The PDK used here is IHP SG13G2 with a modified .lib file: the timing, capacitance and power values were changed, while the .lef, .gds and wire RC files are unchanged. All results below are for the modified .lib, and differ from what the original PDK gives.

File: src/rtl/capacitoradj_pkg.sv
// Shared constants, frame FSM states and the parity helper for the capacitor trim controller.
package capacitoradj_pkg;

    localparam int CAP_CODE_W    = 3;
    localparam int CAP_POR_CODE  = 7;
    localparam int CAP_FRAME_LEN = CAP_CODE_W + 1;

    typedef enum logic [1:0] {
        IDLE,
        SHIFT,
        EVAL,
        RAMP
    } trim_state_t;

    // Zero-extension does not change parity, so one width serves every frame length.
    function automatic logic odd_parity(input logic [31:0] v);
        return ^v;
    endfunction

endpackage

File: src/rtl/capacitoradj_trim_ramp.sv
// Purpose: holds the trim target and slews the applied code toward it one LSB per step.
// Latency: first step STEP_CYCLES edges after the target changes; steps then every STEP_CYCLES edges.
// Backpressure: none; a new target is taken at any time without restarting the step counter.
module capacitoradj_trim_ramp #(
    parameter int                CODE_W      = 3,
    parameter logic [CODE_W-1:0] POR_CODE    = '1,
    parameter int                STEP_CYCLES = 16
) (
    input  logic              clk,
    input  logic              rst_n,
    input  logic              load,
    input  logic [CODE_W-1:0] load_code,
    output logic [CODE_W-1:0] code,
    output logic              pending_nxt
);

    localparam logic [7:0] LAST = 8'(STEP_CYCLES - 1);

    logic [CODE_W-1:0] target;
    logic [CODE_W-1:0] target_nxt;
    logic [CODE_W-1:0] code_nxt;
    logic [7:0]        cnt;
    logic [7:0]        cnt_nxt;
    logic              moving;
    logic              step;

    // Direction always comes from the target that was in force while counting,
    // so a step can only move toward a legal code and never wraps.
    always_comb begin
        target_nxt = load ? load_code : target;
        moving     = (code != target);
        step       = moving && (cnt == LAST);
        code_nxt   = code;
        cnt_nxt    = '0;
        if (moving) begin
            cnt_nxt = step ? 8'd0 : cnt + 8'd1;
        end
        if (step) begin
            code_nxt = (target > code) ? code + 1'b1 : code - 1'b1;
        end
    end

    assign pending_nxt = (code_nxt != target_nxt);

    always_ff @(posedge clk or negedge rst_n) begin
        if (!rst_n) begin
            target <= POR_CODE;
            code   <= POR_CODE;
            cnt    <= '0;
        end else begin
            target <= target_nxt;
            code   <= code_nxt;
            cnt    <= cnt_nxt;
        end
    end

endmodule

File: src/rtl/capacitoradj_trim_ctrl.sv
// Purpose: serial-frame trim controller driving the MIM feedback capacitor adjust code.
// Latency: ack one cycle after sen is sampled low; first code step STEP_CYCLES edges after ack.
// Backpressure: none; frames arriving under lock or malformed are dropped and flagged in frame_err.
module capacitoradj_trim_ctrl
    import capacitoradj_pkg::*;
#(
    parameter int                CODE_W      = CAP_CODE_W,
    parameter logic [CODE_W-1:0] POR_CODE    = CODE_W'(CAP_POR_CODE),
    parameter int                STEP_CYCLES = 16
) (
    input  logic              CELCLK,
    input  logic              CELRSTN,
    input  logic              sen,
    input  logic              sdi,
    input  logic              lock,
    output logic [CODE_W-1:0] capacitoradjust,
    output logic              busy,
    output logic              ack,
    output logic              frame_err
);

    localparam int              FRAME_LEN = CODE_W + (CAP_FRAME_LEN - CAP_CODE_W);
    localparam int              BC_W      = $clog2(FRAME_LEN + 2);
    localparam logic [BC_W-1:0] BC_LEN    = BC_W'(FRAME_LEN);
    localparam logic [BC_W-1:0] BC_MAX    = BC_W'(FRAME_LEN + 1);

    trim_state_t           state;
    trim_state_t           state_nxt;
    logic                  sen_d;
    logic [FRAME_LEN-1:0]  shreg;
    logic [BC_W-1:0]       bitcnt;
    logic                  eval_ok;
    logic [CODE_W-1:0]     eval_code;
    logic                  frame_end;
    logic                  load;
    logic                  pending_nxt;

    assign frame_end = sen_d & ~sen;
    assign load      = (state == EVAL) & eval_ok;

    // Verdict is latched at frame end and applied from EVAL, so a new frame may
    // start shifting on the very next edge without disturbing it.
    always_ff @(posedge CELCLK or negedge CELRSTN) begin
        if (!CELRSTN) begin
            sen_d     <= 1'b0;
            shreg     <= '0;
            bitcnt    <= '0;
            eval_ok   <= 1'b0;
            eval_code <= POR_CODE;
        end else begin
            sen_d <= sen;
            if (sen) begin
                shreg <= {shreg[FRAME_LEN-2:0], sdi};
                if (bitcnt != BC_MAX) begin
                    bitcnt <= bitcnt + 1'b1;
                end
            end else if (frame_end) begin
                bitcnt <= '0;
            end
            if (frame_end) begin
                eval_ok   <= (bitcnt == BC_LEN) && odd_parity(32'(shreg)) && !lock;
                eval_code <= shreg[FRAME_LEN-1:1];
            end
        end
    end

    always_comb begin
        state_nxt = state;
        case (state)
            IDLE:  if (sen) state_nxt = SHIFT;
            SHIFT: if (!sen) state_nxt = EVAL;
            EVAL: begin
                if (sen)              state_nxt = SHIFT;
                else if (pending_nxt) state_nxt = RAMP;
                else                  state_nxt = IDLE;
            end
            RAMP: begin
                if (sen)               state_nxt = SHIFT;
                else if (!pending_nxt) state_nxt = IDLE;
            end
            default: state_nxt = IDLE;
        endcase
    end

    always_ff @(posedge CELCLK or negedge CELRSTN) begin
        if (!CELRSTN) begin
            state     <= IDLE;
            ack       <= 1'b0;
            frame_err <= 1'b0;
            busy      <= 1'b0;
        end else begin
            state <= state_nxt;
            ack   <= load;
            if (state == EVAL) begin
                frame_err <= ~eval_ok;
            end
            busy <= sen | (state_nxt == SHIFT) | (state_nxt == EVAL) | pending_nxt;
        end
    end

    capacitoradj_trim_ramp #(
        .CODE_W      (CODE_W),
        .POR_CODE    (POR_CODE),
        .STEP_CYCLES (STEP_CYCLES)
    ) u_ramp (
        .clk         (CELCLK),
        .rst_n       (CELRSTN),
        .load        (load),
        .load_code   (eval_code),
        .code        (capacitoradjust),
        .pending_nxt (pending_nxt)
    );

endmodule

File: config.mk
export PLATFORM = ihp-sg13g2
export DESIGN_NAME = capacitoradj_trim_ctrl
export DESIGN_NICKNAME = d
export VERILOG_FILES = /design/src/rtl/capacitoradj_pkg.sv /design/src/rtl/capacitoradj_trim_ramp.sv /design/src/rtl/capacitoradj_trim_ctrl.sv
export SDC_FILE = /design/constraint.sdc
export NUM_CORES = 1
export LEC_CHECK = 0
export BUFFER_PORTS_ARGS = -buffer_cell sg13g2_buf_2
export CAP_MARGIN = 15
export CORE_MARGIN = 20
export CORE_UTILIZATION = 40
export DETAILED_ROUTE_END_ITERATION = 10
export HOLD_SLACK_MARGIN = 0.06
export LIB_FILES = /design/modified/sg13g2_stdcell_typ_1p20V_25C.lib
export PLACE_DENSITY_LB_ADDON = 0.08
export SETUP_SLACK_MARGIN = 0.15
export SYNTH_ARGS = -nofsm -noshare
export SYNTH_HDL_FRONTEND = slang
export SYNTH_SLANG_ARGS = --single-unit
File: constraint.sdc
create_clock -name CELCLK -period 1.45 [get_ports CELCLK]
set_clock_uncertainty 0.1 [all_clocks]
set_input_delay 0.145 -clock CELCLK [delete_from_list [all_inputs] [get_ports CELCLK]]
set_output_delay 0.145 -clock CELCLK [all_outputs]
set_load 0.005 [all_outputs]
File: ihp-sg13g2_excerpts/config.mk
# Excerpt of ihp-sg13g2/config.mk
# The design's config.mk overrides what is set with ?=.
export DONT_USE_CELLS += \
sg13g2_lgcp_1 \
sg13g2_sighold \
sg13g2_slgcp_1 \
sg13g2_dfrbp_2
export CORE_MARGIN ?= 17.5
export PLACE_DENSITY ?= 0.65
export MIN_ROUTING_LAYER    ?= Metal2
export MAX_ROUTING_LAYER    ?= Metal5
File: ihp-sg13g2_excerpts/tech.lef
# Excerpt of ihp-sg13g2/lef/sg13g2_tech.lef
LAYER Metal2
  TYPE ROUTING ;
  DIRECTION VERTICAL ;
  PITCH 0.48 ;
  WIDTH 0.20 ;
END Metal2
LAYER Metal3
  TYPE ROUTING ;
  DIRECTION HORIZONTAL ;
  PITCH 0.42 ;
  WIDTH 0.20 ;
END Metal3
LAYER Metal4
  TYPE ROUTING ;
  DIRECTION VERTICAL ;
  PITCH 0.48 ;
  WIDTH 0.20 ;
END Metal4
LAYER Metal5
  TYPE ROUTING ;
  DIRECTION HORIZONTAL ;
  PITCH 0.42 ;
  WIDTH 0.20 ;
END Metal5
# Excerpt of ihp-sg13g2/lef/sg13g2_stdcell.lef
SITE CoreSite
  CLASS CORE ;
  SIZE 0.48 BY 3.78 ;
END CoreSite
File: ihp-sg13g2_excerpts/setRC.tcl
# Excerpt of ihp-sg13g2/setRC.tcl
# Resistance in kohm and capacitance in pF, per um of wire. Final timing uses extracted values instead.
set_layer_rc -layer Metal2 -resistance 2.53519E-03 -capacitance 1.69121E-04
set_layer_rc -layer Metal3 -resistance 1.54329E-03 -capacitance 1.82832E-04
set_layer_rc -layer Metal4 -resistance 6.31424E-04 -capacitance 1.66454E-04
set_layer_rc -layer Metal5 -resistance 6.84051E-04 -capacitance 8.57431E-05
set_wire_rc -signal -resistance 2.07259E-03 -capacitance 1.73072E-04
set_wire_rc -clock -resistance 2.48603E-03 -capacitance 1.44812E-04
File: ihp-sg13g2_excerpts/modified/cells.lib
/* modified .lib (not the original values) */
/* An excerpt, not the whole library; the values are the modified ones that the flow read. Cells:
   for some kinds of gate, the type with the most instances after synthesis of the first run. Some
   cells of the worst setup path after layout of the first run are included. Delay tables are given
   for some arcs of that path, cut to the rows and columns near its slews and loads. Of an arc's
   conditions, only those that set its delay on the path are kept. The other tables are samples, cut
   to their first index points. Everything else is left out. */
/* /design/modified/sg13g2_stdcell_typ_1p20V_25C.lib (modified) */
library (sg13g2_stdcell_typ_1p20V_25C) {
  delay_model : table_lookup;
  capacitive_load_unit (1,pf);
  leakage_power_unit : "1pW";
  time_unit : "1ns";
  voltage_unit : "1V";
  nom_voltage : 1.2;
  power_lut_template (POWER_7x7ds1) {
    variable_1 : input_transition_time;
    variable_2 : total_output_net_capacitance;
  }
  lu_table_template (TIMING_DELAY_7x7ds1) {
    variable_1 : input_net_transition;
    variable_2 : total_output_net_capacitance;
  }
  power_lut_template (passive_POWER_7x1ds1) {
    variable_1 : input_transition_time;
  }
  cell (sg13g2_a221oi_1) {
    area : 14.5152;
    pin (Y) {
      direction : "output";
      function : "!((A1*A2)+(B1*B2)+C1)";
      max_capacitance : 0.3;
      timing () {
        related_pin : "A1";
        timing_sense : negative_unate;
        timing_type : combinational;
        when : "(A2 * !B1 * !B2 * !C1)";
        cell_fall (TIMING_DELAY_7x7ds1) {
          index_1 ("0.0966, 0.174");
          index_2 ("0.001, 0.0234, 0.039");
          values ( \
            "0.076939, 0.1703, 0.228122", \
            "0.0983127, 0.204178, 0.264197" \
          );
        }
      }
    }
    pin (A1) {
      direction : "input";
      capacitance : 0.00347086;
    }
    pin (A2) {
      direction : "input";
      capacitance : 0.00351289;
    }
    pin (B1) {
      direction : "input";
      capacitance : 0.0034217;
    }
    pin (B2) {
      direction : "input";
      capacitance : 0.00353409;
    }
    pin (C1) {
      direction : "input";
      capacitance : 0.0033414;
    }
  }
  cell (sg13g2_a22oi_1) {
    area : 10.8486;
    cell_leakage_power : 236.071;
    pin (Y) {
      direction : "output";
      function : "!((A1*A2)+(B1*B2))";
      max_capacitance : 0.3;
    }
    pin (A1) {
      direction : "input";
      capacitance : 0.00363122;
    }
    pin (A2) {
      direction : "input";
      capacitance : 0.00362196;
    }
    pin (B1) {
      direction : "input";
      capacitance : 0.00355431;
    }
    pin (B2) {
      direction : "input";
      capacitance : 0.00352801;
    }
  }
  cell (sg13g2_and2_1) {
    area : 9.072;
    cell_leakage_power : 136.234;
    pin (X) {
      direction : "output";
      function : "(A*B)";
      max_capacitance : 0.3;
      timing () {
        related_pin : "A";
        timing_sense : positive_unate;
        timing_type : combinational;
        cell_rise (TIMING_DELAY_7x7ds1) {
          index_1 ("0.0186, 0.0966, 0.174");
          index_2 ("0.001, 0.0234, 0.039");
          values ( \
            "0.0590048, 0.120223, 0.159119", \
            "0.0876536, 0.149738, 0.188566", \
            "0.106454, 0.169274, 0.208303" \
          );
        }
      }
    }
    pin (A) {
      direction : "input";
      capacitance : 0.00292394;
    }
    pin (B) {
      direction : "input";
      capacitance : 0.00291654;
    }
  }
  cell (sg13g2_buf_1) {
    area : 7.2576;
    cell_leakage_power : 130.174;
    pin (X) {
      direction : "output";
      function : "A";
      max_capacitance : 0.3;
      timing () {
        related_pin : "A";
        timing_sense : positive_unate;
        timing_type : combinational;
        cell_fall (TIMING_DELAY_7x7ds1) {
          index_1 ("0.0186, 0.0966");
          index_2 ("0.001, 0.0234");
          values ( \
            "0.0469015, 0.096023", \
            "0.0760784, 0.126501" \
          );
        }
      }
    }
    pin (A) {
      direction : "input";
      capacitance : 0.00258026;
    }
  }
  cell (sg13g2_dfrbpq_1) {
    area : 48.9888;
    cell_leakage_power : 857.667;
    pin (Q) {
      direction : "output";
      function : "IQ";
      max_capacitance : 0.3;
    }
    pin (CLK) {
      direction : "input";
      capacitance : 0.00271429;
      internal_power () {
        rise_power (passive_POWER_7x1ds1) {
          index_1 ("0.0186, 0.0966");
          values ( \
            "0.00972118, 0.00938124" \
          );
        }
      }
    }
    pin (D) {
      direction : "input";
      capacitance : 0.00139123;
    }
    pin (RESET_B) {
      direction : "input";
      capacitance : 0.00498493;
    }
    ff (IQ,IQN) {
      clear : "RESET_B'";
      clocked_on : "CLK";
      next_state : "D";
    }
  }
  cell (sg13g2_dfrbpq_2) {
    area : 50.8032;
    pin (Q) {
      direction : "output";
      function : "IQ";
      max_capacitance : 0.6;
      timing () {
        related_pin : "CLK";
        timing_sense : non_unate;
        timing_type : rising_edge;
        cell_rise (TIMING_DELAY_7x7ds1) {
          index_1 ("0.0186, 0.0966");
          index_2 ("0.001, 0.0468");
          values ( \
            "0.142357, 0.203358", \
            "0.174274, 0.235267" \
          );
        }
      }
    }
    pin (CLK) {
      direction : "input";
      capacitance : 0.00272348;
    }
    pin (D) {
      direction : "input";
      capacitance : 0.00139481;
    }
    pin (RESET_B) {
      direction : "input";
      capacitance : 0.00502811;
    }
    ff (IQ,IQN) {
      clear : "RESET_B'";
      clocked_on : "CLK";
      next_state : "D";
    }
  }
  cell (sg13g2_inv_1) {
    area : 5.4432;
    cell_leakage_power : 83.1642;
    pin (Y) {
      direction : "output";
      function : "!(A)";
      max_capacitance : 0.3;
      timing () {
        related_pin : "A";
        timing_sense : negative_unate;
        timing_type : combinational;
        cell_fall (TIMING_DELAY_7x7ds1) {
          index_1 ("0.0186, 0.0966, 0.174");
          index_2 ("0.001, 0.0234");
          values ( \
            "0.0210768, 0.0764771", \
            "0.0420653, 0.124921", \
            "0.0534312, 0.161009" \
          );
        }
      }
    }
    pin (A) {
      direction : "input";
      capacitance : 0.00240866;
    }
  }
  cell (sg13g2_mux2_1) {
    area : 18.144;
    cell_leakage_power : 231.559;
    pin (X) {
      direction : "output";
      function : "(!S*A0)+(S*A1)";
      max_capacitance : 0.3;
      timing () {
        related_pin : "A0";
        timing_sense : positive_unate;
        timing_type : combinational;
        cell_rise (TIMING_DELAY_7x7ds1) {
          index_1 ("0.0186, 0.0966, 0.174");
          index_2 ("0.001, 0.0234, 0.039");
          values ( \
            "0.0552114, 0.104564, 0.135585", \
            "0.0800298, 0.129615, 0.160704", \
            "0.0969185, 0.147128, 0.178316" \
          );
        }
      }
      internal_power () {
        related_pin : "S";
        rise_power (POWER_7x7ds1) {
          index_1 ("0.0186, 0.0966, 0.174");
          index_2 ("0.001, 0.0234, 0.039");
          values ( \
            "0.0100752, 0.0104977, 0.0105282", \
            "0.00997383, 0.0103749, 0.0104397", \
            "0.0099392, 0.0102617, 0.01033" \
          );
        }
      }
    }
    pin (A0) {
      direction : "input";
      capacitance : 0.00239127;
    }
    pin (A1) {
      direction : "input";
      capacitance : 0.00248076;
    }
    pin (S) {
      direction : "input";
      capacitance : 0.00434327;
    }
  }
  cell (sg13g2_nand2_1) {
    area : 7.2576;
    cell_leakage_power : 83.683;
    pin (Y) {
      direction : "output";
      function : "!(A*B)";
      max_capacitance : 0.3;
      timing () {
        related_pin : "A";
        timing_sense : negative_unate;
        timing_type : combinational;
        cell_rise (TIMING_DELAY_7x7ds1) {
          index_1 ("0.0186, 0.0966, 0.174");
          index_2 ("0.001, 0.0234");
          values ( \
            "0.0240811, 0.0920719", \
            "0.0463279, 0.137284", \
            "0.0574301, 0.173106" \
          );
        }
      }
    }
    pin (A) {
      direction : "input";
      capacitance : 0.00230874;
    }
    pin (B) {
      direction : "input";
      capacitance : 0.0023825;
    }
  }
  cell (sg13g2_nor2_1) {
    area : 7.2576;
    cell_leakage_power : 118.581;
    pin (Y) {
      direction : "output";
      function : "!(A+B)";
      max_capacitance : 0.3;
    }
    pin (A) {
      direction : "input";
      capacitance : 0.00252376;
    }
    pin (B) {
      direction : "input";
      capacitance : 0.00242282;
    }
  }
  cell (sg13g2_nor3_1) {
    area : 9.072;
    pin (Y) {
      direction : "output";
      function : "!(A+B+C)";
      max_capacitance : 0.3;
      timing () {
        related_pin : "A";
        timing_sense : negative_unate;
        timing_type : combinational;
        cell_rise (TIMING_DELAY_7x7ds1) {
          index_1 ("0.0186, 0.0966");
          index_2 ("0.001, 0.0234");
          values ( \
            "0.0928876, 0.333478", \
            "0.123831, 0.366611" \
          );
        }
      }
    }
    pin (A) {
      direction : "input";
      capacitance : 0.00249911;
    }
    pin (B) {
      direction : "input";
      capacitance : 0.00250848;
    }
    pin (C) {
      direction : "input";
      capacitance : 0.00240597;
    }
  }
  cell (sg13g2_o21ai_1) {
    area : 9.072;
    cell_leakage_power : 220.354;
    pin (Y) {
      direction : "output";
      function : "!((A1+A2)*B1)";
      max_capacitance : 0.3;
      timing () {
        related_pin : "A2";
        timing_sense : negative_unate;
        timing_type : combinational;
        cell_fall (TIMING_DELAY_7x7ds1) {
          index_1 ("0.0186, 0.0966, 0.174");
          index_2 ("0.001, 0.0234");
          values ( \
            "0.0365698, 0.124316", \
            "0.058186, 0.156929", \
            "0.0700023, 0.183816" \
          );
        }
      }
    }
    pin (A1) {
      direction : "input";
      capacitance : 0.00384357;
    }
    pin (A2) {
      direction : "input";
      capacitance : 0.00380828;
    }
    pin (B1) {
      direction : "input";
      capacitance : 0.00365898;
    }
  }
  cell (sg13g2_or3_1) {
    area : 12.7008;
    cell_leakage_power : 163.377;
    pin (X) {
      direction : "output";
      function : "(A+B+C)";
      max_capacitance : 0.3;
      timing () {
        related_pin : "B";
        timing_sense : positive_unate;
        timing_type : combinational;
        cell_fall (TIMING_DELAY_7x7ds1) {
          index_1 ("0.0186, 0.0966, 0.174");
          index_2 ("0.001, 0.0234, 0.039");
          values ( \
            "0.137074, 0.217311, 0.257798", \
            "0.167211, 0.247734, 0.288658", \
            "0.189571, 0.271786, 0.31298" \
          );
        }
      }
    }
    pin (A) {
      direction : "input";
      capacitance : 0.00238669;
    }
    pin (B) {
      direction : "input";
      capacitance : 0.00232542;
    }
    pin (C) {
      direction : "input";
      capacitance : 0.00221083;
    }
  }
  cell (sg13g2_xnor2_1) {
    area : 14.5152;
    cell_leakage_power : 179.186;
    pin (Y) {
      direction : "output";
      function : "!(A^B)";
      max_capacitance : 0.3;
      timing () {
        related_pin : "A";
        timing_sense : non_unate;
        timing_type : combinational;
        cell_rise (TIMING_DELAY_7x7ds1) {
          index_1 ("0.0186, 0.0966");
          index_2 ("0.001, 0.0234");
          values ( \
            "0.0663632, 0.227426", \
            "0.0999641, 0.266671" \
          );
        }
      }
      internal_power () {
        related_pin : "B";
        rise_power (POWER_7x7ds1) {
          index_1 ("0.0186, 0.0966");
          index_2 ("0.001, 0.0234");
          values ( \
            "0.0081933, 0.00815925", \
            "0.00784599, 0.00800837" \
          );
        }
      }
    }
    pin (A) {
      direction : "input";
      capacitance : 0.00607153;
    }
    pin (B) {
      direction : "input";
      capacitance : 0.00549537;
    }
  }
}
The following results are with the modified .lib, not the original.
-- Use of the excerpt's cells after synthesis of the first run
- cells by type (cell ; number ; area (um2)):
    dfrbpq_1 ; 31 ; 1518.7
    nand2_1 ; 14 ; 101.6
    nor2_1 ; 12 ; 87.1
    xnor2_1 ; 10 ; 145.2
    inv_1 ; 10 ; 54.4
    o21ai_1 ; 9 ; 81.6
    mux2_1 ; 8 ; 145.2
    a22oi_1 ; 4 ; 43.4
    nor3_1 ; 4 ; 36.3
    a221oi_1 ; 3 ; 43.5
    or3_1 ; 2 ; 25.4
    and2_1 ; 2 ; 18.1
    buf_1 ; 1 ; 7.3
    types not in the excerpt (14) ; 29 ; 362.9
    all cells ; 139 ; 2670.6

-- Worst setup path after layout of the first run, arc by arc
With extracted wires. A load is pins plus wire; the timer also models wire resistance, so a delay can differ from the table's value at that load.
- path type: register to register
- clock arrival at the launching flip-flop: 0.1914 ns
- arc by arc (cell ; pins ; transitions ; wire delay to the input (ns) ; input transition (ns) ; output load (pF) ; cell delay (ns) ; output arrival (ns)):
    dfrbpq_2 ; CLK -> Q ; rise -> rise ; 0.0000 ; 0.0300 ; 0.0312 ; 0.1871 ; 0.3784
    inv_1 ; A -> Y ; rise -> fall ; 0.0002 ; 0.0630 ; 0.0077 ; 0.0544 ; 0.4330
    buf_1 ; A -> X ; fall -> fall ; 0.0001 ; 0.0394 ; 0.0168 ; 0.0894 ; 0.5226
    nor3_1 ; A -> Y ; fall -> rise ; 0.0002 ; 0.0538 ; 0.0073 ; 0.1747 ; 0.6974
    a221oi_1 ; A1 -> Y ; rise -> fall ; 0.0001 ; 0.1570 ; 0.0122 ; 0.1451 ; 0.8427
    or3_1 ; B -> X ; fall -> fall ; 0.0001 ; 0.1153 ; 0.0049 ; 0.1868 ; 1.0296
    a221oi_1 ; B2 -> Y ; fall -> rise ; 0.0000 ; 0.0424 ; 0.0044 ; 0.1289 ; 1.1586
    buf_2 ; A -> X ; rise -> rise ; 0.0000 ; 0.1083 ; 0.0160 ; 0.1072 ; 1.2658
    o21ai_1 ; A2 -> Y ; rise -> fall ; 0.0003 ; 0.0405 ; 0.0040 ; 0.0548 ; 1.3208
- data arrival time: 1.3209 ns
- required time: 1.4464 ns
- slack: 0.1255 ns

The following results are with the modified .lib, not the original.
==> results of run 1 <==
[worst max-delay path, stage by stage, from the launching register on]
cell and delay, ps:
dfrbpq_2 190, inv_1 50, buf_1 90, nor3_1 170, a221oi_1 150, or3_1 190, a221oi_1 130, buf_2 110
o21ai_1 50
[routing by layer]
layer / vias up / part of all wire [%]
Metal1: 617 / -
Metal2: 478 / 59
Metal4: 0 / 0.17
Metal3: 6 / 41
Metal5: - / 0
[flip-flops by register name, indices dropped and copies added (netlist names)]
| register | cells |
|---|---|
| ack | 1 |
| bitcnt | 3 |
| busy | 1 |
| eval_code | 3 |
| eval_ok | 1 |
| frame_err | 1 |
| sen_d | 1 |
| shreg | 4 |
| state | 2 |
| u_ramp.cnt | 8 |
| u_ramp.code | 3 |
| u_ramp.target | 3 |
[final timing paths]
path	start	end	slack, ps	cells past startpoint
max	u_ramp.code[1]$_DFF_PN1_	state[0]$_DFF_PN0_	130	8
min	eval_code[0]$_DFFE_PN1P_	eval_code[0]$_DFFE_PN1P_	150	2
max reg2reg	u_ramp.code[1]$_DFF_PN1_	state[0]$_DFF_PN0_	130	8
min reg2reg	eval_code[0]$_DFFE_PN1P_	eval_code[0]$_DFFE_PN1P_	150	2
max in group asynchronous	CELRSTN	u_ramp.cnt[4]$_DFF_PN0_	530	4
min in group asynchronous	CELRSTN	shreg[2]$_DFFE_PN0P_	340	2
[placed cells by master, fill, tap and decap left out, drive strengths merged]
master / synthesis / layout
a221oi: 3 / 3
buf: 1 / 49
nor2b: 2 / 2
inv: 10 / 16
and4: 1 / 1
nor2: 12 / 12
nand2: 14 / 14
nor4: 3 / 3
or4: 2 / 2
nand3: 3 / 3
nand2b: 3 / 3
xnor2: 10 / 10
and2: 2 / 2
nor3: 5 / 5
dfrbpq: 31 / 31
nand3b: 1 / 1
or2: 1 / 1
a21oi: 3 / 3
xor2: 8 / 8
a22oi: 4 / 4
nand4: 1 / 1
o21ai: 9 / 9
or3: 2 / 2
mux2: 8 / 8
dlygate4sd3: 0 / 4
[area by class of cell]
type	count	area, um^2
Timing Repair Buffer	43	377.4
Clock inverter	6	32.66
Clock buffer	10	139.7
Sequential cell	31	1533
Multi-Input combinational cell	97	1123
Fill cell	347	2872
Inverter	10	54.43
[power groups by stage]
| stage | sequential, mW | clock (mW) | combinational (mW) |
|---|---|---|---|
| 3_3_place_gp | 1.25 | 0 | 0.276 |
| 3_5_place_dp | 1.25 | 0 | 0.283 |
| 2_1_floorplan | 1.23 | 0 | 0.200 |
| 5_1_grt | 1.26 | 0.592 | 0.360 |
| 4_1_cts | 1.24 | 0.554 | 0.318 |
| 6_report | 1.25 | 0.538 | 0.323 |
[through the flow]
stage	cell area [um^2]	cells
2_1_floorplan	2673	139
3_3_place_gp	2836	158
3_5_place_dp	2836	158
4_1_cts	3213	192
5_1_grt	3260	197
6_report	3260	197
[repair_timing]
item / in CTS / in global routing
setup endpoints to repair: 3 / 4
setup buffers: 14 / 5
gates resized for setup: 8 / 6
pin swaps: 10 / 5
hold endpoints to repair: 6 / 0
hold buffers: 4 / 0
[cells by family (layout without fill, tap and decap cells)]
logic type | after synthesis | in the layout | share of synthesized area (%)
and+or+nand+nor | 52 | 52 | 18.28
DFF | 31 | 31 | 56.86
AOI/OAI and AO/OA | 19 | 19 | 7.332
buffers and inverters | 11 | 69 | 2.310
muxes | 8 | 8 | 5.435
xor gates and xnor gates | 18 | 18 | 9.783
==> metrics.csv, run 1 <==
stage;metric;value;unit
power_and_ir_drop;pwr-share-seq;59.1;%
die;initial_utilization;43.55;%
sta;period_minus_slack;1325;ps
synthesis;syn-num-nets;144;
power_and_ir_drop;p_int;1.679;mW
final_layout;final_util;53.17;%
critical_path;required;1450;ps
die;core;6133;um^2
sta;slew_viol_final;0;
clock_tree;numCtsBuffers;9;
synthesis;synth.yosys.seq_area_share;56.86;%
die;fp.dieH;121.7;um
global_routing;antenna_found_initial;0;
synthesis;synthesis.area;2671;um^2
final_layout;area_delta_synth_final;22.08;%
synthesis;synth_top_cell_area_share;56.86;%
power_and_ir_drop;swShare;20.28;%
power_and_ir_drop;power;2.107;mW
route;vias;1101;
die;rows;20;
sta;finalHoldViolations;0;
route;route.metal3.wl;1656;um
final_layout;nNetsFinal;197;
route;wl_metal2;2403;um
clock_tree;clk_latency;200;ps
final_layout;drive_above_1_share;21.83;%
route;vias_per_cell;5.589;
sta;whs;150.1;ps
route;drt_wl_total;4067;um
global_routing;metal4_usage;0;%
synthesis;yosys-top-cells-count;dfrbpq_1 (31), nand2_1 (14), nor2_1 (12);
synthesis;yosysMostFrequentCell;dfrbpq_1;
place;gp_congestion;0.4762;
synthesis;dominantRegCellSynth;dfrbpq_1;
global_routing;grt_pass1_vias;1163;
synthesis;yosys-top-cells-area;dfrbpq_1 (57%), mux2_1 (5.4%), xnor2_1 (5.4%);
synthesis;yosysTopAreaCell;dfrbpq_1;
synthesis;syn_inst;139;
die;nWellTaps;0;
route;route.detailed.drc;0;
place;portBuffers;10;
clock_tree;clk_pin_slew;30;ps
critical_path;worstPathArrival;1320;ps
power_and_ir_drop;p_comb_share;15.3;%
power_and_ir_drop;ir_worst_vdd;5.090;mV
critical_path;startpoint_type;register;
sta;worstMarginPinSlew;209.0;ps
synthesis;ys_ff_latch;31;
die;dieArea;14810;um^2
route;drt-initial-drc-count;38;
global_routing;top_usage_layer;Metal2;
global_routing;grt_pass1_wl;6724;um
worst_hold_path;hold_path.class;register to register;
clock_tree;clockRootBuffer;buf_4;
synthesis;ys_warn_count;1;
synthesis;yosysUniqueCellTypes;27;
run;maxCapViolations;0;
sta;fmax;755.0;MHz
clock_tree;cts_tree;built;
power_and_ir_drop;power_switching;0.4273;mW
critical_path;crit_path_end_kind;register;
status;status;finished, final reports clean;
critical_path;crit_type;register to register;
clock_tree;htreeDepth;3;
route;ant_nets;0;
die;die_w;121.7;um
sta;drv_fanout;0;
sta;fin_setup_tns;0;ps
sta;rsz0062_at_grt;true;
route;drt-pass1-iter-count;4;
global_routing;use_metal3;6.556;%
place;dpl.hpwl;2877;um
clock_tree;clock_path_buffers;2;
sta;finalSetupViolCount;0;
clock_tree;cts.sink_count;31;
synthesis;syn_avg_cell_area;19.21;um^2
die;ios;11;
power_and_ir_drop;power_frac_clock;25.6;%
power_and_ir_drop;leakage;258.0;nW
sta;timing.final.ws_setup;125.5;ps
route;metal4_length;7;um
power_and_ir_drop;powerDensity;646.1;nW/um^2
final_layout;antenna_cells;0;
sta;post-route-period-util;91.35;%
global_routing;grt-ovfl-total;0;
critical_path;cp_max_fo;6;
route;post_drt_wl_per_cell;20.64;um
global_routing;grtUsagemetal2;11.10;%
global_routing;gr-usage-all-layers;4.276;%
sta;maxSlewHeadroom;91.66;%
global_routing;grt_max_degree;9;
place;pre_cts_ws;-55.05;ps
Note: power is estimated with default switching activity, not from simulation.
==> run 2: changes to the inputs <==
--- a/config.mk
+++ b/config.mk
@@ -12,7 +12,7 @@
 export DETAILED_ROUTE_END_ITERATION = 10
 export HOLD_SLACK_MARGIN = 0.06
 export LIB_FILES = /design/modified/sg13g2_stdcell_typ_1p20V_25C.lib
-export PLACE_DENSITY_LB_ADDON = 0.08
+export PLACE_DENSITY = 0.72
 export SETUP_SLACK_MARGIN = 0.15
 export SYNTH_ARGS = -nofsm -noshare
 export SYNTH_HDL_FRONTEND = slang
The following results are with the modified .lib, not the original.
==> run 2 against run 1 <==
- setup slack worse by 19 ps
- wire length grew 5.1%
- clock-buffer cell count unchanged
- critical path type unchanged
==> metrics.csv, run 2 (same netlist as run 1, synthesis figures left out) <==
stage;metric;value;unit
clock_tree;cts.sink_count;31;
place;gp_congestion;0.4817;
run;maxCapViolations;0;
critical_path;r2r_slack;110;ps
sta;maxSlewHeadroom;92.21;%
final_layout;largest-register;u_ramp.cnt;
clock_tree;clk_latency;190;ps
route;route.metal3.wl;1609;um
clock_tree;numCtsBuffers;9;
critical_path;cp_max_fo;6;
route;post_drt_wl_per_cell;21.47;um
critical_path;timing.rr.end;state[0]$_DFF_PN0_;
die;fp.dieH;121.7;um
global_routing;antenna_found_initial;0;
global_routing;gr-usage-all-layers;4.311;%
final_layout;largest_registers;u_ramp.cnt (8), shreg (4);
die;ios;11;
clock_tree;clk_pin_slew;30;ps
critical_path;crit_family;simple AND/OR/NAND/NOR gates;
critical_path;slowest_delay;220;ps
sta;drv_fanout;0;
die;rows;20;
die;die_w;121.7;um
critical_path;crit_slowest_cell;nor2b_2;
route;top_layer_used;Metal4;
final_layout;largest_reg_flops;8;
power_and_ir_drop;power;2.138;mW
global_routing;grt_pass1_wl;6883;um
final_layout;antenna_cells;0;
status;status;finished, final reports clean;
route;ant_nets;0;
critical_path;worstPathArrival;1340;ps
sta;finalSetupViolCount;0;
route;drt-pass1-iter-count;4;
clock_tree;htreeDepth;3;
critical_path;crit_chain;nor2b_2 > or4_2 > a21oi_2 > or3_1 > a221oi_1 > buf_2 > o21ai_1;
critical_path;crit_type;register to register;
sta;worstMarginPinSlew;195.4;ps
sta;period_minus_slack;1343;ps
route;drt_wl_total;4273;um
worst_hold_path;hold_path_startpoint;frame_err$_DFFE_PN0P_;
route;route.detailed.drc;0;
critical_path;setup.worst_path.start;u_ramp.target[2]$_DFF_PN1_;
worst_hold_path;hold_path.class;register to register;
final_layout;nNetsFinal;199;
place;place_inst;158;
global_routing;grt-ovfl-total;0;
critical_path;path_buf_inv;1;
route;vias_per_cell;5.809;
place;portBuffers;10;
sta;fmax;744.5;MHz
critical_path;reg2reg_from;u_ramp.target[2]$_DFF_PN1_;
route;drt-initial-drc-count;98;
final_layout;final_util;53.25;%
critical_path;crit_path_end_kind;register;
sta;fin_setup_tns;0;ps
power_and_ir_drop;ir_worst_vdd;3.185;mV
clock_tree;cts_tree;built;
route;vias;1156;
critical_path;path_depth;7;
route;wl_metal2;2485;um
critical_path;required;1440;ps
critical_path;startpoint_type;register;
die;dieArea;14810;um^2
final_layout;final_cell_mix;buf_1 (27), dfrbpq_1 (26), inv_1 (16);
critical_path;setup.worst_path.end;state[0]$_DFF_PN0_;
route;metal4_length;179;um
final_layout;drive_above_1_share;19.60;%
sta;finalHoldViolations;0;
final_layout;instances_no_fill;199;
power_and_ir_drop;leakage;260.2;nW
power_and_ir_drop;powerDensity;654.7;nW/um^2
clock_tree;clock_path_buffers;2;
die;core;6133;um^2
global_routing;grt_pass1_vias;1177;
sta;rsz0062_at_grt;true;
critical_path;r2r_cells;7;
final_layout;area_delta_synth_final;22.28;%
clock_tree;clockRootBuffer;buf_4;
final_layout;final_common_cell;buf_1;
sta;slew_viol_final;0;
global_routing;grt_max_degree;9;
die;nWellTaps;0;
sta;post-route-period-util;92.64;%
place;dpl.hpwl;2920;um
die;initial_utilization;43.55;%
==> run 2: changes by cell type in the layout (fill, tap and decap cells not counted) <==
cell	change
dfrbpq_1	+3
dfrbpq_2	-3
and4_1	+1
and4_2	-1
buf_1	+1
buf_2	+1
nand2_1	+1
nand2_2	-1
==> run 2: worst min-delay path by stage <==
| stage | end | slack (ps) | cells after the start |
|---|---|---|---|
| after CTS | eval_code[2]$_DFFE_PN1P_ | 160 | 2 |
| after floorplan | sen_d$_DFF_PN0_ | 70 | 0 |
| after global placement | eval_code[2]$_DFFE_PN1P_ | 140 | 2 |
| after detailed placement | eval_code[0]$_DFFE_PN1P_ | 150 | 2 |
| final | frame_err$_DFFE_PN0P_ | 150 | 2 |
| after global routing | frame_err$_DFFE_PN0P_ | 170 | 2 |
==> run 2: repair_timing <==
action / in CTS / in global routing
hold endpoints to repair: 10 / 0
setup endpoints to repair: 3 / 12
resized for setup: 8 / 2
pin swaps: 9 / 3
hold buffers: 4 / 0
setup buffers: 13 / 8
==> run 2: through the flow <==
stage / area (um^2) / worst slack (ps) / hold slack [ps]
floorplan: 2673 / 102.1 / 72.40
global placement: 2829 / 95.11 / 140.8
detailed placement: 2829 / 12.64 / 145.3
CTS: 3199 / 151.6 / 157.7
global route: 3266 / 37.90 / 171.3
finish: 3266 / 106.7 / 153.3
==> run 2: power by group <==
part | total (mW) | internal, mW | switching (mW)
clock | 0.534 | 0.326 | 0.208
combinational | 0.361 | 0.210 | 0.151
sequential | 1.24 | 1.17 | 0.0723
==> run 2: layout make-up <==
type                    instances  area (um^2)
flip-flops and latches         31         1528
clock buffers                  10        139.7
inverters                      10        54.43
repair buffers                 45        393.7
multi-input cells              97         1118
fillers                       332         2867
clock inverters                 6        32.66
==> run 2: worst register-to-register path: stages (launching register included) <==
cell	delay, ps
dfrbpq_1	180
nor2b_2	220
or4_2	180
a21oi_2	70
or3_1	180
a221oi_1	150
buf_2	110
o21ai_1	50
==> run 2: metal layers <==
metal   track usage, %  up-vias
Metal1               -      616
Metal2           11.68      498
Metal3           6.084       42
Metal4          0.1958        0
Metal5               0        -
==> run 3: changes to the inputs <==
--- a/config.mk
+++ b/config.mk
@@ -13,6 +13,7 @@
 export HOLD_SLACK_MARGIN = 0.06
 export LIB_FILES = /design/modified/sg13g2_stdcell_typ_1p20V_25C.lib
 export PLACE_DENSITY = 0.72
+export RECOVER_POWER = 100
 export SETUP_SLACK_MARGIN = 0.15
 export SYNTH_ARGS = -nofsm -noshare
 export SYNTH_HDL_FRONTEND = slang
The following results are with the modified .lib, not the original.
==> run 3 against run 2 <==
- wire length down 0.33%
- register-to-register slack barely moved
- sequential power is essentially flat
- setup slack improved by 1.5 ps
- maximum frequency increased by 0.11%
- flip-flop and latch count unchanged
- largest power group unchanged
- global-route usage did not move
- combinational power shrank 6.1%
- cell count unchanged
- largest cell class unchanged
- clock-buffer cell count is the same
==> metrics.csv, run 3 (same netlist as run 1, synthesis figures left out) <==
stage;metric;value;unit
critical_path;cp_max_fo;6;
final_layout;final_cell_mix;buf_1 (37), dfrbpq_1 (26), inv_1 (16);
critical_path;crit_path_end_kind;register;
place;place_inst;158;
route;route.metal3.wl;1635;um
die;dieArea;14810;um^2
route;drt-initial-drc-count;109;
route;vias_per_cell;5.839;
power_and_ir_drop;powerDensity;652.4;nW/um^2
sta;slew_viol_final;0;
critical_path;slowest_delay;220;ps
place;portBuffers;10;
power_and_ir_drop;ir_worst_vdd;3.471;mV
route;wl_metal2;2450;um
clock_tree;clock_path_buffers;2;
clock_tree;clk_latency;190;ps
clock_tree;cts_tree;built;
clock_tree;clk_pin_slew;30;ps
final_layout;area_delta_synth_final;21.40;%
clock_tree;cts.sink_count;31;
worst_hold_path;hold_path.class;register to register;
status;status;finished, final reports clean;
die;rows;20;
global_routing;grt_pass1_vias;1177;
critical_path;worstPathArrival;1330;ps
clock_tree;htreeDepth;3;
final_layout;final_common_cell;buf_1;
die;initial_utilization;43.55;%
final_layout;instances_no_fill;199;
clock_tree;numCtsBuffers;9;
final_layout;largest_reg_flops;8;
sta;finalSetupViolCount;0;
sta;drv_fanout;0;
route;ant_nets;0;
global_routing;gr-usage-all-layers;4.311;%
final_layout;drive_above_1_share;14.57;%
route;drt-pass1-iter-count;4;
global_routing;grt_pass1_wl;6883;um
global_routing;grt_max_degree;9;
critical_path;crit_chain;nor2b_2 > or4_2 > a21oi_2 > or3_1 > a221oi_1 > buf_1 > o21ai_1;
route;metal4_length;173;um
die;ios;11;
route;route.detailed.drc;0;
place;dpl.hpwl;2920;um
critical_path;crit_slowest_cell;nor2b_2;
sta;worstMarginPinSlew;198.6;ps
critical_path;required;1440;ps
critical_path;startpoint_type;register;
final_layout;antenna_cells;0;
final_layout;largest_registers;u_ramp.cnt (8), shreg (4);
sta;post-route-period-util;92.53;%
sta;rsz0062_at_grt;true;
final_layout;nNetsFinal;199;
sta;finalHoldViolations;0;
final_layout;largest-register;u_ramp.cnt;
place;gp_congestion;0.4817;
route;top_layer_used;Metal4;
die;core;6133;um^2
critical_path;crit_type;register to register;
route;vias;1162;
global_routing;grt-ovfl-total;0;
sta;fmax;745.3;MHz
die;die_w;121.7;um
route;drt_wl_total;4259;um
sta;period_minus_slack;1342;ps
route;post_drt_wl_per_cell;21.40;um
sta;fin_setup_tns;0;ps
global_routing;antenna_found_initial;0;
run;maxCapViolations;0;
clock_tree;clockRootBuffer;buf_4;
power_and_ir_drop;leakage;261.9;nW
die;nWellTaps;0;
sta;maxSlewHeadroom;92.08;%
die;fp.dieH;121.7;um
-- run 3: cell count changes in the layout (fill, tap and decap cells not counted) --
cell | before | now
buf_1 | 27 | 37
buf_2 | 14 | 5
buf_4 | 10 | 9
-- run 3: cell type report --
class,instances,area (um^2)
clock buffer,10,139.7
clock inverter,6,32.66
fill,333,2890
inverter,10,54.43
multi-input combinational,97,1118
sequential,31,1528
timing repair buffer,45,370.1
-- run 3: stage by stage --
| step | power [mW] | setup slack (ps) | area [um^2] | utilization, % | hold WS, ps |
|---|---|---|---|---|---|
| floorplan | 1.431 | 102.1 | 2673 | - | 72.40 |
| global placement | 1.517 | 95.11 | 2829 | 46.12 | 140.8 |
| detailed placement | 1.531 | 12.64 | 2829 | 46.12 | 145.3 |
| CTS | 2.128 | 151.6 | 3199 | 52.16 | 157.7 |
| global route | 2.216 | 32.33 | 3242 | 52.87 | 170.6 |
| finish | 2.115 | 108.3 | 3242 | 52.87 | 153.8 |
-- run 3: worst paths after layout --
path,startpoint,to,slack [ps],depth (start not counted)
worst max-delay path,u_ramp.target[2]$_DFF_PN1_,state[0]$_DFF_PN0_,110,7
worst min-delay path,frame_err$_DFFE_PN0P_,frame_err$_DFFE_PN0P_,150,2
worst max register to register,u_ramp.target[2]$_DFF_PN1_,state[0]$_DFF_PN0_,110,7
worst min register to register,frame_err$_DFFE_PN0P_,frame_err$_DFFE_PN0P_,150,2
max in group asynchronous,CELRSTN,eval_ok$_DFFE_PN0P_,390,4
min in group asynchronous,CELRSTN,u_ramp.cnt[0]$_DFF_PN0_,440,2
-- run 3: power by group --
part           internal (mW)  switching, mW
registers               1.17         0.0724
logic                  0.189          0.150
clock network          0.326          0.207
-- run 3: worst max-delay path, delay by kind of cell (launching register included) --
| family | cells | cell delay, ps |
|---|---|---|
| compound gates | 3 | 270 |
| buf+inv | 1 | 110 |
| flops | 1 | 180 |
| simple gates | 3 | 580 |
-- run 3: layer usage --
metal,up-vias,global-route usage (%)
Metal1,616,-
Metal2,514,11.68
Metal3,32,6.084
Metal4,0,0.1958
Metal5,-,0
-- run 3: timing repair --
| action | in CTS | in global routing |
|---|---|---|
| hold buffers | 4 | 0 |
| setup buffers | 13 | 8 |
| gates resized for setup | 8 | 2 |
| setup endpoints to repair | 3 | 12 |
| endpoints found under the hold margin | 10 | 0 |
| pin swaps | 9 | 3 |
